$ cat src/rtl/uart_rx_controller.sv
// UART receive controller: handshakes bytes from a UART receiver into a FIFO and exposes DATA/STATUS registers.
// Optional feature macro: UART_RX_OVR_COUNT_EN adds a saturating overrun counter in STATUS[23:16].
module uart_rx_controller #(
  parameter int DEPTH = 8
) (
  input  logic        Clock,
  input  logic        Reset_n,
  input  logic        Rx_Rdy,
  input  logic [7:0]  Rx_Data,
  output logic        Rx_Clr,
  input  logic        Reg_Sel,
  input  logic        ReadEnable,
  input  logic        WriteEnable,
  input  logic [31:0] Data_In,
  output logic [31:0] Data_Out,
  output logic        Rx_Irq
);

  localparam int AW = (DEPTH > 1) ? $clog2(DEPTH) : 1;
  localparam int CW = AW + 1;
  localparam logic [CW-1:0] FULL_CNT = CW'(DEPTH);

  typedef enum logic [1:0] {
    ST_IDLE    = 2'd0,
    ST_CAPTURE = 2'd1,
    ST_CLEAR   = 2'd2
  } state_e;

  state_e         state_q, state_d;
  logic           rx_clr_q, rx_clr_d;
  logic [AW-1:0]  wr_ptr_q, wr_ptr_d;
  logic [AW-1:0]  rd_ptr_q, rd_ptr_d;
  logic [CW-1:0]  count_q, count_d;
  logic           ovr_q, ovr_d;
  logic           irq_q, irq_d;
  logic [31:0]    data_out_q, data_out_d;
  logic [7:0]     mem_q [DEPTH];

  logic           push_s;
  logic           pop_s;
  logic           wr_en_s;
  logic           empty_s;
  logic           full_s;
  logic           ovr_set_s;
  logic           ovr_clr_s;
  logic [31:0]    status_s;
  logic           data_in_unused_s;

`ifdef UART_RX_OVR_COUNT_EN
  logic [7:0]     ovr_cnt_q, ovr_cnt_d;
`endif

  assign data_in_unused_s = ^{Data_In[31:3], Data_In[1:0]};

  // UART handshake next-state logic
  always_comb begin
    state_d = state_q;
    case (state_q)
      ST_IDLE: begin
        if (Rx_Rdy) begin
          state_d = ST_CAPTURE;
        end else begin
          state_d = ST_IDLE;
        end
      end
      ST_CAPTURE: state_d = ST_CLEAR;
      ST_CLEAR: begin
        if (!Rx_Rdy) begin
          state_d = ST_IDLE;
        end else begin
          state_d = ST_CLEAR;
        end
      end
      default: state_d = ST_IDLE;
    endcase
    rx_clr_d = (state_d == ST_CLEAR);
  end

  // FIFO control: a pop frees the slot before a same-cycle push is judged
  always_comb begin
    push_s    = (state_q == ST_CAPTURE);
    empty_s   = (count_q == {CW{1'b0}});
    full_s    = (count_q == FULL_CNT);
    pop_s     = ReadEnable & ~Reg_Sel & ~empty_s;
    wr_en_s   = push_s & (~full_s | pop_s);
    ovr_set_s = push_s & full_s & ~pop_s;
    ovr_clr_s = WriteEnable & Reg_Sel & Data_In[2];

    if (wr_en_s) begin
      wr_ptr_d = wr_ptr_q + AW'(1);
    end else begin
      wr_ptr_d = wr_ptr_q;
    end

    if (pop_s) begin
      rd_ptr_d = rd_ptr_q + AW'(1);
    end else begin
      rd_ptr_d = rd_ptr_q;
    end

    case ({wr_en_s, pop_s})
      2'b10:   count_d = count_q + CW'(1);
      2'b01:   count_d = count_q - CW'(1);
      default: count_d = count_q;
    endcase

    if (ovr_set_s) begin
      ovr_d = 1'b1;
    end else if (ovr_clr_s) begin
      ovr_d = 1'b0;
    end else begin
      ovr_d = ovr_q;
    end

    irq_d = (count_d != {CW{1'b0}});
  end

`ifdef UART_RX_OVR_COUNT_EN
  // Saturating overrun counter; an increment beats a same-cycle clear
  always_comb begin
    if (ovr_set_s) begin
      if (ovr_cnt_q != 8'hFF) begin
        ovr_cnt_d = ovr_cnt_q + 8'd1;
      end else begin
        ovr_cnt_d = ovr_cnt_q;
      end
    end else if (ovr_clr_s) begin
      ovr_cnt_d = 8'h00;
    end else begin
      ovr_cnt_d = ovr_cnt_q;
    end
  end

  // Overrun counter register
  always_ff @(posedge Clock or negedge Reset_n) begin
    if (!Reset_n) begin
      ovr_cnt_q <= 8'h00;
    end else begin
      ovr_cnt_q <= ovr_cnt_d;
    end
  end
`endif

  // CPU read path: STATUS snapshot and DATA head byte
  always_comb begin
    status_s       = 32'h0000_0000;
    status_s[0]    = ~empty_s;
    status_s[1]    = full_s;
    status_s[2]    = ovr_q;
    status_s[15:8] = 8'(count_q);
`ifdef UART_RX_OVR_COUNT_EN
    status_s[23:16] = ovr_cnt_q;
`else
    status_s[23:16] = 8'h00;
`endif

    if (ReadEnable) begin
      if (Reg_Sel) begin
        data_out_d = status_s;
      end else if (empty_s) begin
        data_out_d = 32'h0000_0000;
      end else begin
        data_out_d = {24'h00_0000, mem_q[rd_ptr_q]};
      end
    end else begin
      data_out_d = data_out_q;
    end
  end

  // FIFO storage; contents need no reset since occupancy gates every read
  always_ff @(posedge Clock) begin
    if (wr_en_s) begin
      mem_q[wr_ptr_q] <= Rx_Data;
    end
  end

  // Control and output registers
  always_ff @(posedge Clock or negedge Reset_n) begin
    if (!Reset_n) begin
      state_q    <= ST_IDLE;
      rx_clr_q   <= 1'b0;
      wr_ptr_q   <= {AW{1'b0}};
      rd_ptr_q   <= {AW{1'b0}};
      count_q    <= {CW{1'b0}};
      ovr_q      <= 1'b0;
      irq_q      <= 1'b0;
      data_out_q <= 32'h0000_0000;
    end else begin
      state_q    <= state_d;
      rx_clr_q   <= rx_clr_d;
      wr_ptr_q   <= wr_ptr_d;
      rd_ptr_q   <= rd_ptr_d;
      count_q    <= count_d;
      ovr_q      <= ovr_d;
      irq_q      <= irq_d;
      data_out_q <= data_out_d;
    end
  end

  assign Rx_Clr   = rx_clr_q;
  assign Rx_Irq   = irq_q;
  assign Data_Out = data_out_q;

endmodule

$ cat config.mk
export PLATFORM = asap7
export DESIGN_NAME = uart_rx_controller
export DESIGN_NICKNAME = d
export VERILOG_FILES = /design/src/rtl/uart_rx_controller.sv
export SDC_FILE = /design/constraint.sdc
export NUM_CORES = 1
export LEC_CHECK = 0
export BUFFER_PORTS_ARGS = -buffer_cell BUFx2_ASAP7_75t_R
export CAP_MARGIN = 20
export CORE_MARGIN = 1.2
export CORE_UTILIZATION = 40
export CORNER = BC
export CTS_BUF_LIST = BUFx4_ASAP7_75t_R
export CTS_CLUSTER_SIZE = 40
export DETAILED_ROUTE_END_ITERATION = 10
export PLACE_DENSITY_LB_ADDON = 0.25
export SETUP_SLACK_MARGIN = 5.0
export SLEW_MARGIN = 5
export SYNTH_ARGS = -nofsm -noshare
export SYNTH_HDL_FRONTEND = slang
export SYNTH_SLANG_ARGS = --single-unit
export TNS_END_PERCENT = 30
$ cat constraint.sdc
# times in ps, capacitances in fF
create_clock -name Clock -period 720 [get_ports Clock]
set_input_delay 72 -clock Clock [delete_from_list [all_inputs] [get_ports Clock]]
set_output_delay 72 -clock Clock [all_outputs]
set_load 1 [all_outputs]
==> results of run 1 <==
==> worst register-to-register path, delay by kind of cell, from the launching register on <==
kind | cells | stage delay [ps]
adders and majority gates | 1 | 19
buffers and inverters | 1 | 9
and+or+nand+nor | 4 | 99
AOI/OAI and AO/OA | 2 | 94
DFF | 1 | 59
xor gates and xnor gates | 1 | 22
==> sequential cells by signal, summed over array words and instances, names as in the netlist, 3 cells and up <==
| signal | count |
|---|---|
| rd_ptr_q | 3 |
| Data_Out | 12 |
| wr_ptr_q | 3 |
| count_q | 4 |
| mem_q | 64 |
==> power groups by stage <==
stage | clock network, mW | registers (mW) | logic (mW)
6_report | 0.102 | 0.437 | 0.440
5_1_grt | 0.109 | 0.444 | 0.463
4_1_cts | 0.104 | 0.438 | 0.440
3_5_place_dp | 0 | 0.445 | 0.438
3_3_place_gp | 0 | 0.444 | 0.435
2_1_floorplan | 0 | 0.431 | 0.415
==> stage by stage <==
step / setup slack [ps] / instance area (µm²) / instances
6_report: 407 / 67.9 / 616
2_1_floorplan: 434 / 67.3 / 533
5_1_grt: 399 / 67.9 / 616
3_3_place_gp: 373 / 66.5 / 600
4_1_cts: 409 / 67.9 / 616
3_5_place_dp: 372 / 66.5 / 600
==> kinds of logic (layout without fill, tap and decap cells) <==
family,Yosys count,in the layout,synth area share
AO/OA/AOI/OAI,129,129,0.217
AND/OR/NAND/NOR,147,147,0.202
other,2,46,0.00134
buffers and inverters,114,105,0.126
flip-flops,90,90,0.436
adder cells (fa/ha/maj),1,1,0.00312
XOR/XNOR,6,6,0.0147
==> cell type report <==
cell class                      count  area (µm²)  share of cell area
Clock inverter                      5       0.321             0.00472
Sequential cell                    90        28.5               0.420
Timing Repair Buffer               29        2.13              0.0313
Inverter                           60        2.62              0.0386
Tie cell                           46        2.01              0.0296
Multi-Input combinational cell    283        28.5               0.420
Clock buffer                       11        1.12              0.0165
Tap cell                           92        2.68              0.0395
==> path summary, 6_finish.rpt <==
kind	from	end	slack, ps	depth (start not counted)
worst max register to register	count_q[2]	Rx_Irq	407	9
worst min-delay path	Rx_Rdy	state_q[0]	32	2
min in group asynchronous	Reset_n	Data_Out[8]	34	1
worst max-delay path	count_q[2]	Rx_Irq	407	9
max in group asynchronous	Reset_n	Data_Out[4]	668	1
worst min register to register	Data_Out[10]	Data_Out[10]	38	1
==> per-layer routing <==
layer | wire length (µm) | global-route usage
M2 | 479 | 0.141
M3 | 581 | 0.132
M4 | 100 | 0.0273
M5 | 21 | 0.0136
M6 | 0 | 0
M7 | 0 | 0
==> cell usage in the layout (no fill, tap or decap) <==
cell type    Yosys  layout
OR4x1            2       2
INVx1           60      60
AOI22x1          1       1
AO33x2           1       1
OA211x2         35      35
AO32x1           6       6
OA22x2           1       1
OA21x2          66      66
AND2x2           4       4
OR2x2            1       1
AOI21x1          2       2
INVx3            0       2
AO221x1          3       3
AO21x1           8       8
DFFASRHQNx1     26      26
OR3x1           17      17
OR3x2            2       2
TIELOx1          1      20
AND3x2           1       1
FAx1             1       1
BUFx4            0      11
BUFx3            5       1
TIEHIx1          1      26
AND3x1           9       9
OAI21x1          3       3
XNOR2x2          6       6
AO22x1           1       1
OR5x1            7       7
NAND2x1        100     100
AOI211x1         2       2
NOR2x1           3       3
NAND3x1          1       1
DFFHQNx1        64      64
BUFx2           35      28
INVx2            0       3
==> summary.txt, run 1 <==
Clock tree
  – CTS root buf: BUFx4
  – Clock transition at path regs: slightly below 20 ps
  – CTS Hold Bufs: 0
  – Total CTS buffers: 9
  – CTS tree: done
  – Post-CTS Setup Bufs: 0
  – Post-CTS resize count: 0
  – H-tree depth: 3
  – Clk buf depth: 2
  – Clock Latency Late Sink: between 40 and 50 ps
  – Clock Sink Count: 90

Detailed routing
  – Final ANT Viol Nets: 0
  – Residual DRC: 0
  – Drt pass-1 iters: 3
  – Starting DRT DRC Count: 83
  – Via density: 6.72
  – Wire length per cell: 1.92 µm
  – Vias: 4138
  – DRT Wirelength: around 1200 µm

Timing
  – Fmax: 3.19 GHz
  – Worst-Margin Slew: approximately 170 ps
  – Final Setup Violations: 0
  – Unrepaired setup endpoints after global routing: no
  – Fin Setup TNS: 0 ps
  – Tcrit/Tclk final: 0.435
  – Final min period: 313 ps
  – Normalized max-slew margin: 0.472
  – Fin Clk Skew: 3.19 ps
  – Final hold vios: 0
  – Fin. max-slew vios: 0
  – Worst-case hold slack: 31.8 ps

Yosys
  – Synth top area share: 0.285
  – Share of async-settable or async-resettable flops after synthesis: 0.289
  – Commonest cells in the netlist: NAND2x1 (100), OA21x2 (66), DFFHQNx1 (64)
  – YS warnings: 1
  – Synth Register Bits: 90
  – Post-Syn Area per Cell: about 0.13 µm²
  – Post-Syn Instances: 489
  – Seq/Total Area, Yosys: 0.436
  – Top_reg_cell synth: DFFHQNx1
  – Yosys cell types: 34
  – Netlist Area Pre-Place: 65.4 µm²
  – Ranking of synthesized cells by area: DFFHQNx1 (29%), DFFASRHQNx1 (15%), NAND2x1 (13%)
  – Synth area leader: DFFHQNx1
  – Leading cell type by number of instances after synthesis: NAND2x1

Setup path
  – Worst endpoint required time: 758 ps
  – CP delay by family, top: simple AND/OR/NAND/NOR gates
  – Bufs and invs on worst path: 1
  – Crit path max fanout: 13
  – Worst-path cell with the longest stage delay: AOI211x1
  – CP Launch Type: flip-flop
  – CP peak stage delay: about 63 ps
  – CP Class: flip-flop to flip-flop
  – Critical path cell sequence: AND3x2, AOI211x1, AND2x2, FAx1, INVx1, AND3x1, AO33x2, XNOR2x2, OR3x1
  – Arrival time at the worst endpoint: 351 ps
  – Crit. End Element: flip-flop

Place
  – # port buffers: 28
  – DP HPWL: 771 µm
  – GPL Wtd Cong: 0.513

Pwr
  – Sw frac: 0.342
  – Gate power share: 0.449
  – Clock share of power: 0.104
  – VDD IR max: 2.78 mV
  – LEAKAGE: 35.6 nW
  – Sequential power share: 0.446
  – Internal power: 645 µW
  – P_sw: 334 µW
  – Total power: 979 µW
  – Pwr Density: roughly 14000 mW/mm²

Run
  – Max-Cap Viols: 0

Die
  – Initial core utilization: 0.415
  – Io pins: 80
  – Die Width: 15.2 µm
  – Die height: 15.2 µm
  – Rows: 46
  – Die Area: between 200 and 250 µm²
  – CORE AREA: 158 µm²

Run status
  – Status: finished clean

Global route
  – Wire length of the first global-routing pass: about 1900 µm
  – Largest net degree at the start of global routing: 66
  – Total Routing Usage GR: 0.0646
  – Grt total ovfl: 0
  – Vias in the first global route: 3733

Finish
  – Final core occ: 0.431
  – Area Growth Syn to Fin: 3.92%
  – ANT cells: 0
  – Fillers: 795
  – Nets: 566
  – Proportion of layout cells with a drive suffix above 1: 0.309

Hold path
  – Min-Delay Path Class: input port to flip-flop
No activity file was read; power rests on OpenSTA's default activity.
==> run 2, diff against run 1 <==
==> constraint.sdc (replaced) <==
# times in ps, capacitances in fF
create_clock -name Clock -period 330 [get_ports Clock]
set_input_delay 33 -clock Clock [delete_from_list [all_inputs] [get_ports Clock]]
set_output_delay 33 -clock Clock [all_outputs]
set_load 1 [all_outputs]
==> summary.txt, run 2 (synthesis gave the netlist of run 1 again) <==
Timing
  – Final hold vios: 0 (unchanged)
  – Normalized max-slew margin: 0.679 (+0.207)
  – Final min period: 256 ps (-57.1 ps)
  – Fin Setup TNS: 0 ps (unchanged)
  – Final Setup Violations: 0 (unchanged)
  – Worst-Margin Slew: 103 ps (-66.1 ps)
  – Fin Clk Skew: 3.07 ps (-0.119 ps)
  – Tcrit/Tclk final: 0.776 (+0.341)
  – Fmax: 3.90 GHz (+22%)
  – Fin. max-slew vios: 0 (unchanged)
  – Unrepaired setup endpoints after global routing: no
  – Worst setup margin: 73.8 ps (-333 ps)

Pwr
  – LEAKAGE: 37.2 nW (+4.6%)
  – VDD IR max: 5.64 mV (+100%)
  – Pwr Density: 30900 mW/mm² (+110%)

Setup path
  – Most Frequent Cell on Critical Path: INVx1
  – R2R Path End: Rx_Irq
  – Reg-to-Reg Start: state_q[0]
  – CP peak stage delay: 55 ps (-8 ps)
  – Worst-path cell with the longest stage delay: DFFASRHQNx1
  – Internal reg-to-reg setup slack: 74 ps (-333 ps)
  – Reg2Reg Depth: 9 (unchanged)
  – CP Class: flip-flop to flip-flop
  – Crit. End Element: flip-flop
  – Crit path max fanout: 14 (+1)
  – Worst endpoint required time: 368 ps (-390 ps)
  – Worst setup path startpoint: state_q[0]
  – Arrival time at the worst endpoint: 294 ps (-57 ps)
  – CP Launch Type: flip-flop
  – Critical path cell sequence: INVx1, NAND2x1, AND2x2, FAx1, INVx1, AND3x1, AO33x2, XNOR2x2, OR3x1

Hold path
  – Hold Path End: ovr_q
  – Min-Delay Path Class: input port to flip-flop
  – Hold path start: Data_In[2]
  – WHS Path Cells: 3 (+1)

Detailed routing
  – Routed wl M3: 579 µm (-0.34%)
  – Residual DRC: 0 (unchanged)
  – Vias: 4216 (+1.9%)
  – Final ANT Viol Nets: 0 (unchanged)
  – Starting DRT DRC Count: 99 (+19%)
  – Wire length per cell: 1.90 µm (-1.3%)
  – WL M4: 99 µm (-1.0%)
  – Drt pass-1 iters: 4 (+1)
  – Via density: 6.68 (-0.54%)
  – DRT Wirelength: 1200 µm (+1.1%)
  – Wl on M2: 492 µm (+2.7%)

Finish
  – Max reg flops: 64 (unchanged)
  – Proportion of layout cells with a drive suffix above 1: 0.327 (+0.0174)
  – ANT cells: 0 (unchanged)
  – Nets: 581 (+2.7%)
  – Fillers: 799 (+0.50%)
  – Final core occ: 0.439 (+0.00823)
  – Commonest non-fill, non-tap cell in the layout: NAND2x1
  – Reg with most FFs: mem_q
  – Area of the multi-input gates: 28.5 µm² (unchanged)
  – Area Growth Syn to Fin: 5.91%
  – Register area: 28.5 µm² (unchanged)
  – Commonest cells after routing, fill and taps aside: NAND2x1 (100), OA21x2 (66), DFFHQNx1 (64), INVx1 (61), OA211x2 (35)

Clock tree
  – Clk buf depth: 2 (unchanged)
  – CTS root buf: BUFx4
  – Clock Sink Count: 90 (unchanged)
  – H-tree depth: 3 (unchanged)
  – Clock transition at path regs: 20 ps (about the same)
  – Post-CTS resize count: 0 (unchanged)
  – CTS tree: done
  – Clock Latency Late Sink: 49 ps (about the same)
  – Total CTS buffers: 9 (unchanged)

Run
  – Max-Cap Viols: 0 (unchanged)

Run status
  – Status: finished clean

Global route
  – Grt total ovfl: 0 (unchanged)
  – Wire length of the first global-routing pass: 1850 µm (-0.91%)
  – Vias in the first global route: 3729 (-0.11%)
  – Largest net degree at the start of global routing: 66 (unchanged)
  – Total Routing Usage GR: 0.0642 (-0.000441)

Place
  – GPL Wtd Cong: 0.515 (+0.35%)
  – Dpl ws: 78.3 ps (-294 ps)
  – DP HPWL: 778 µm (+0.82%)
  – # port buffers: 28 (unchanged)

Die
  – Die Width: 15.2 µm (unchanged)
  – Initial core utilization: 0.415 (unchanged)
  – Die Area: 231 µm² (unchanged)
  – Io pins: 80 (unchanged)
  – Die height: 15.2 µm (unchanged)
  – Rows: 46 (unchanged)
  – CORE AREA: 158 µm² (unchanged)
==> run 2: changes by cell type in the layout (fill, tap and decap cells not counted), sizes merged <==
cell / before / now
BUF: 40 / 54
INV: 65 / 66
==> run 2: cell type report <==
class,instances,area share
Multi-Input combinational cell,283,0.412
Timing Repair Buffer,44,0.0497
Tap cell,92,0.0387
Inverter,60,0.0379
Clock buffer,10,0.0147
Sequential cell,90,0.412
Clock inverter,6,0.00590
Tie cell,46,0.0291
==> run 2: power by group <==
part / internal (mW) / total [mW] / switching, mW
clock network: 0.0804 / 0.221 / 0.140
registers: 0.768 / 0.945 / 0.177
logic: 0.556 / 0.974 / 0.418
total: 1.40 / 2.14 / 0.735
==> run 2: metal layers <==
metal | vias to the layer above | track usage | part of all wire
M5 | 0 | 0.0140 | 0.019
M3 | 196 | 0.129 | 0.48
M4 | 21 | 0.0244 | 0.083
M1 | 1641 | - | -
M6 | 0 | 0 | 0
M2 | 2358 | 0.144 | 0.41
M7 | - | 0 | 0
==> run 2: how the worst max path moves through the flow <==
stage | slack [ps] | to | depth (start not counted)
5_1_grt | 67 | Rx_Irq | 9
3_3_place_gp | 81 | Rx_Irq | 9
4_1_cts | 77 | Rx_Irq | 9
3_5_place_dp | 78 | Rx_Irq | 9
6_report | 74 | Rx_Irq | 9
2_1_floorplan | 55 | Rx_Irq | 11
==> run 2: critical path: cells and delay by family, from the launching register on <==
| family | cells | cell delay, ps |
|---|---|---|
| simple gates | 4 | 85 |
| buf+inv | 2 | 32 |
| xor+xnor | 1 | 22 |
| compound gates | 1 | 30 |
| fa+ha+maj | 1 | 18 |
| flops | 1 | 55 |
==> run 2: repair_timing <==
action                    4_1_cts  5_1_grt
hold endpoints to repair       28        1
hold buffers                    3        1
setup buffers                   0        0
==> run 2: metrics by stage <==
stage          hold slack, ps  power (mW)  area (µm²)  cells
2_1_floorplan            16.1        1.85        67.3    533
6_report                 2.83        2.14        69.2    631
4_1_cts                 0.526        2.15        69.2    630
3_5_place_dp             38.3        1.93        67.5    611
5_1_grt                 0.120        2.22        69.2    631
3_3_place_gp             38.1        1.92        67.5    611
==> run 3, diff against run 2 <==
==> constraint.sdc (replaced) <==
# times in ps, capacitances in fF
create_clock -name Clock -period 240 [get_ports Clock]
set_input_delay 24 -clock Clock [delete_from_list [all_inputs] [get_ports Clock]]
set_output_delay 24 -clock Clock [all_outputs]
set_load 1 [all_outputs]
==> summary.txt, run 3 (synthesis gave the netlist of run 1 again) <==
Run status
  – Status: finished clean

Finish
  – Nets: 603 (+3.8%)
  – Reg with most FFs: mem_q
  – Max reg flops: 64 (unchanged)
  – Fillers: 822 (+2.9%)
  – Final core occ: 0.453 (+0.0135)
  – ANT cells: 0 (unchanged)
  – Commonest non-fill, non-tap cell in the layout: NAND2x1
  – Proportion of layout cells with a drive suffix above 1: 0.354 (+0.0270)
  – Design area: 71.4 µm² (+3.1%)
  – Area Growth Syn to Fin: 9.17%
  – Commonest cells after routing, fill and taps aside: NAND2x1 (100), OA21x2 (66), DFFHQNx1 (64), INVx1 (60), BUFx2 (44)
  – Post-route insts no fill: 652 (+3.3%)

Run
  – Max-Cap Viols: 0 (unchanged)

Global route
  – Vias in the first global route: 3929 (+5.4%)
  – Total Routing Usage GR: 0.0674 (+0.00324)
  – Wire length of the first global-routing pass: 1960 µm (+6.0%)
  – Largest net degree at the start of global routing: 34 (-48%)
  – Grt total ovfl: 0 (unchanged)

Detailed routing
  – Via density: 6.58 (-1.5%)
  – DRT Wirelength: 1220 µm (+2.3%)
  – Drt pass-1 iters: 4 (unchanged)
  – Final ANT Viol Nets: 0 (unchanged)
  – Residual DRC: 0 (unchanged)
  – Vias: 4292 (+1.8%)
  – Wire length per cell: 1.88 µm (-1.0%)
  – Starting DRT DRC Count: 128 (+29%)

Die
  – Io pins: 80 (unchanged)
  – Die Area: 231 µm² (unchanged)
  – CORE AREA: 158 µm² (unchanged)
  – Die height: 15.2 µm (unchanged)
  – Rows: 46 (unchanged)
  – Initial core utilization: 0.415 (unchanged)
  – Die Width: 15.2 µm (unchanged)

Timing
  – Final Setup Violations: 0 (unchanged)
  – Final hold vios: 0 (unchanged)
  – Unrepaired setup endpoints after global routing: no
  – Fin Setup TNS: 0 ps (unchanged)
  – Worst-Margin Slew: 91.7 ps (-11.0 ps)
  – Fin. max-slew vios: 0 (unchanged)
  – Fin Clk Skew: 3.99 ps (+0.921 ps)
  – Fmax: 4.38 GHz (+12%)
  – Normalized max-slew margin: 0.713 (+0.0344)
  – Tcrit/Tclk final: 0.952 (+0.176)
  – Final min period: 229 ps (-27.7 ps)

Place
  – # port buffers: 28 (unchanged)
  – Placed inst area: 68.8 µm² (+1.9%)
  – DP Cell Count: 621 (+1.6%)
  – DP HPWL: 800 µm (+2.9%)
  – GPL Wtd Cong: 0.525 (+2.0%)

Clock tree
  – Clock transition at path regs: 21 ps (about the same)
  – Clock Sink Count: 90 (unchanged)
  – CTS root buf: BUFx4
  – Post-CTS Setup Bufs: 0 (unchanged)
  – Post-CTS resize count: 0 (unchanged)
  – Total CTS buffers: 9 (unchanged)
  – CTS tree: done
  – H-tree depth: 3 (unchanged)
  – CTS Hold Bufs: 16 (+13)
  – Clock Latency Late Sink: 49 ps (about the same)
  – Clk buf depth: 2 (unchanged)

Hold path
  – WHS Path Cells: 4 (+1)
  – Hold path start: Data_In[2]
  – Hold Path End: ovr_q
  – Min-Delay Path Class: input port to flip-flop

Setup path
  – Reg-to-Reg Start: count_q[0]
  – Arrival time at the worst endpoint: 267 ps (-27 ps)
  – CP Class: flip-flop to flip-flop
  – Internal reg-to-reg setup slack: 11 ps (-62 ps)
  – Crit path max fanout: 3 (-11)
  – Reg2Reg Depth: 9 (unchanged)
  – CP Launch Type: flip-flop
  – R2R Path End: Rx_Irq
  – Worst endpoint required time: 279 ps (-89 ps)
  – Crit. End Element: flip-flop

Pwr
  – LEAKAGE: 39.8 nW (+6.9%)
  – Pwr Density: 41800 mW/mm² (+35%)
  – VDD IR max: 7.32 mV (+30%)
  – Total power: 2.98 mW (+39%)
## run 3: cell count changes in the layout (fill, tap and decap cells not counted), sizes merged
cell / delta
BUF: +22
INV: -1
## run 3: cell type report
cell class,instances,area (µm²),area share
Tap cell,92,2.68,0.0376
Clock inverter,5,0.379,0.00531
Multi-Input combinational cell,283,28.6,0.401
Sequential cell,90,28.5,0.400
Inverter,60,2.62,0.0368
Timing Repair Buffer,66,5.54,0.0776
Clock buffer,10,1.02,0.0143
Tie cell,46,2.01,0.0282
## run 3: how the worst max path moves through the flow
stage,start,end,slack (ps),depth (start not counted)
finish,count_q[0],Rx_Irq,11,9
global route,count_q[0],Rx_Irq,5,9
CTS,count_q[0],Rx_Irq,13,9
detailed placement,count_q[0],Rx_Irq,15,9
global placement,count_q[0],Rx_Irq,16,9
floorplan,count_q[2],Rx_Irq,-27,11
## run 3: power by group
group / total, mW / internal, mW / switching, mW
registers: 1.28 / 1.06 / 0.220
logic: 1.40 / 0.798 / 0.603
clock network: 0.306 / 0.111 / 0.195
total: 2.98 / 1.96 / 1.02
## run 3: worst max-delay path, cell delays in order, from the launching register on
cell and delay [ps]:
DFFASRHQNx1 48, AND3x2 27, AOI211x1 19, AND2x4 21
FAx1 19, INVx1 9, AND3x1 13, AO33x2 27
XNOR2x2 22, OR3x1 12
## run 3: through the flow
stage               setup WS [ps]  hold slack, ps
floorplan                   -26.9            7.10
global placement             16.3            37.0
detailed placement           15.1            36.9
CTS                          13.2            4.21
global route                 5.01            3.59
finish                       11.5            5.80
## run 3: metal layers
layer	vias to the layer above	share of wire	GRT usage	wire length, µm
M1	1684	-	-	-
M2	2407	0.43	0.152	520
M3	176	0.48	0.135	588
M4	25	0.073	0.0258	89
M5	0	0.020	0.0143	25
M6	0	0	0	0
M7	-	0	0	0
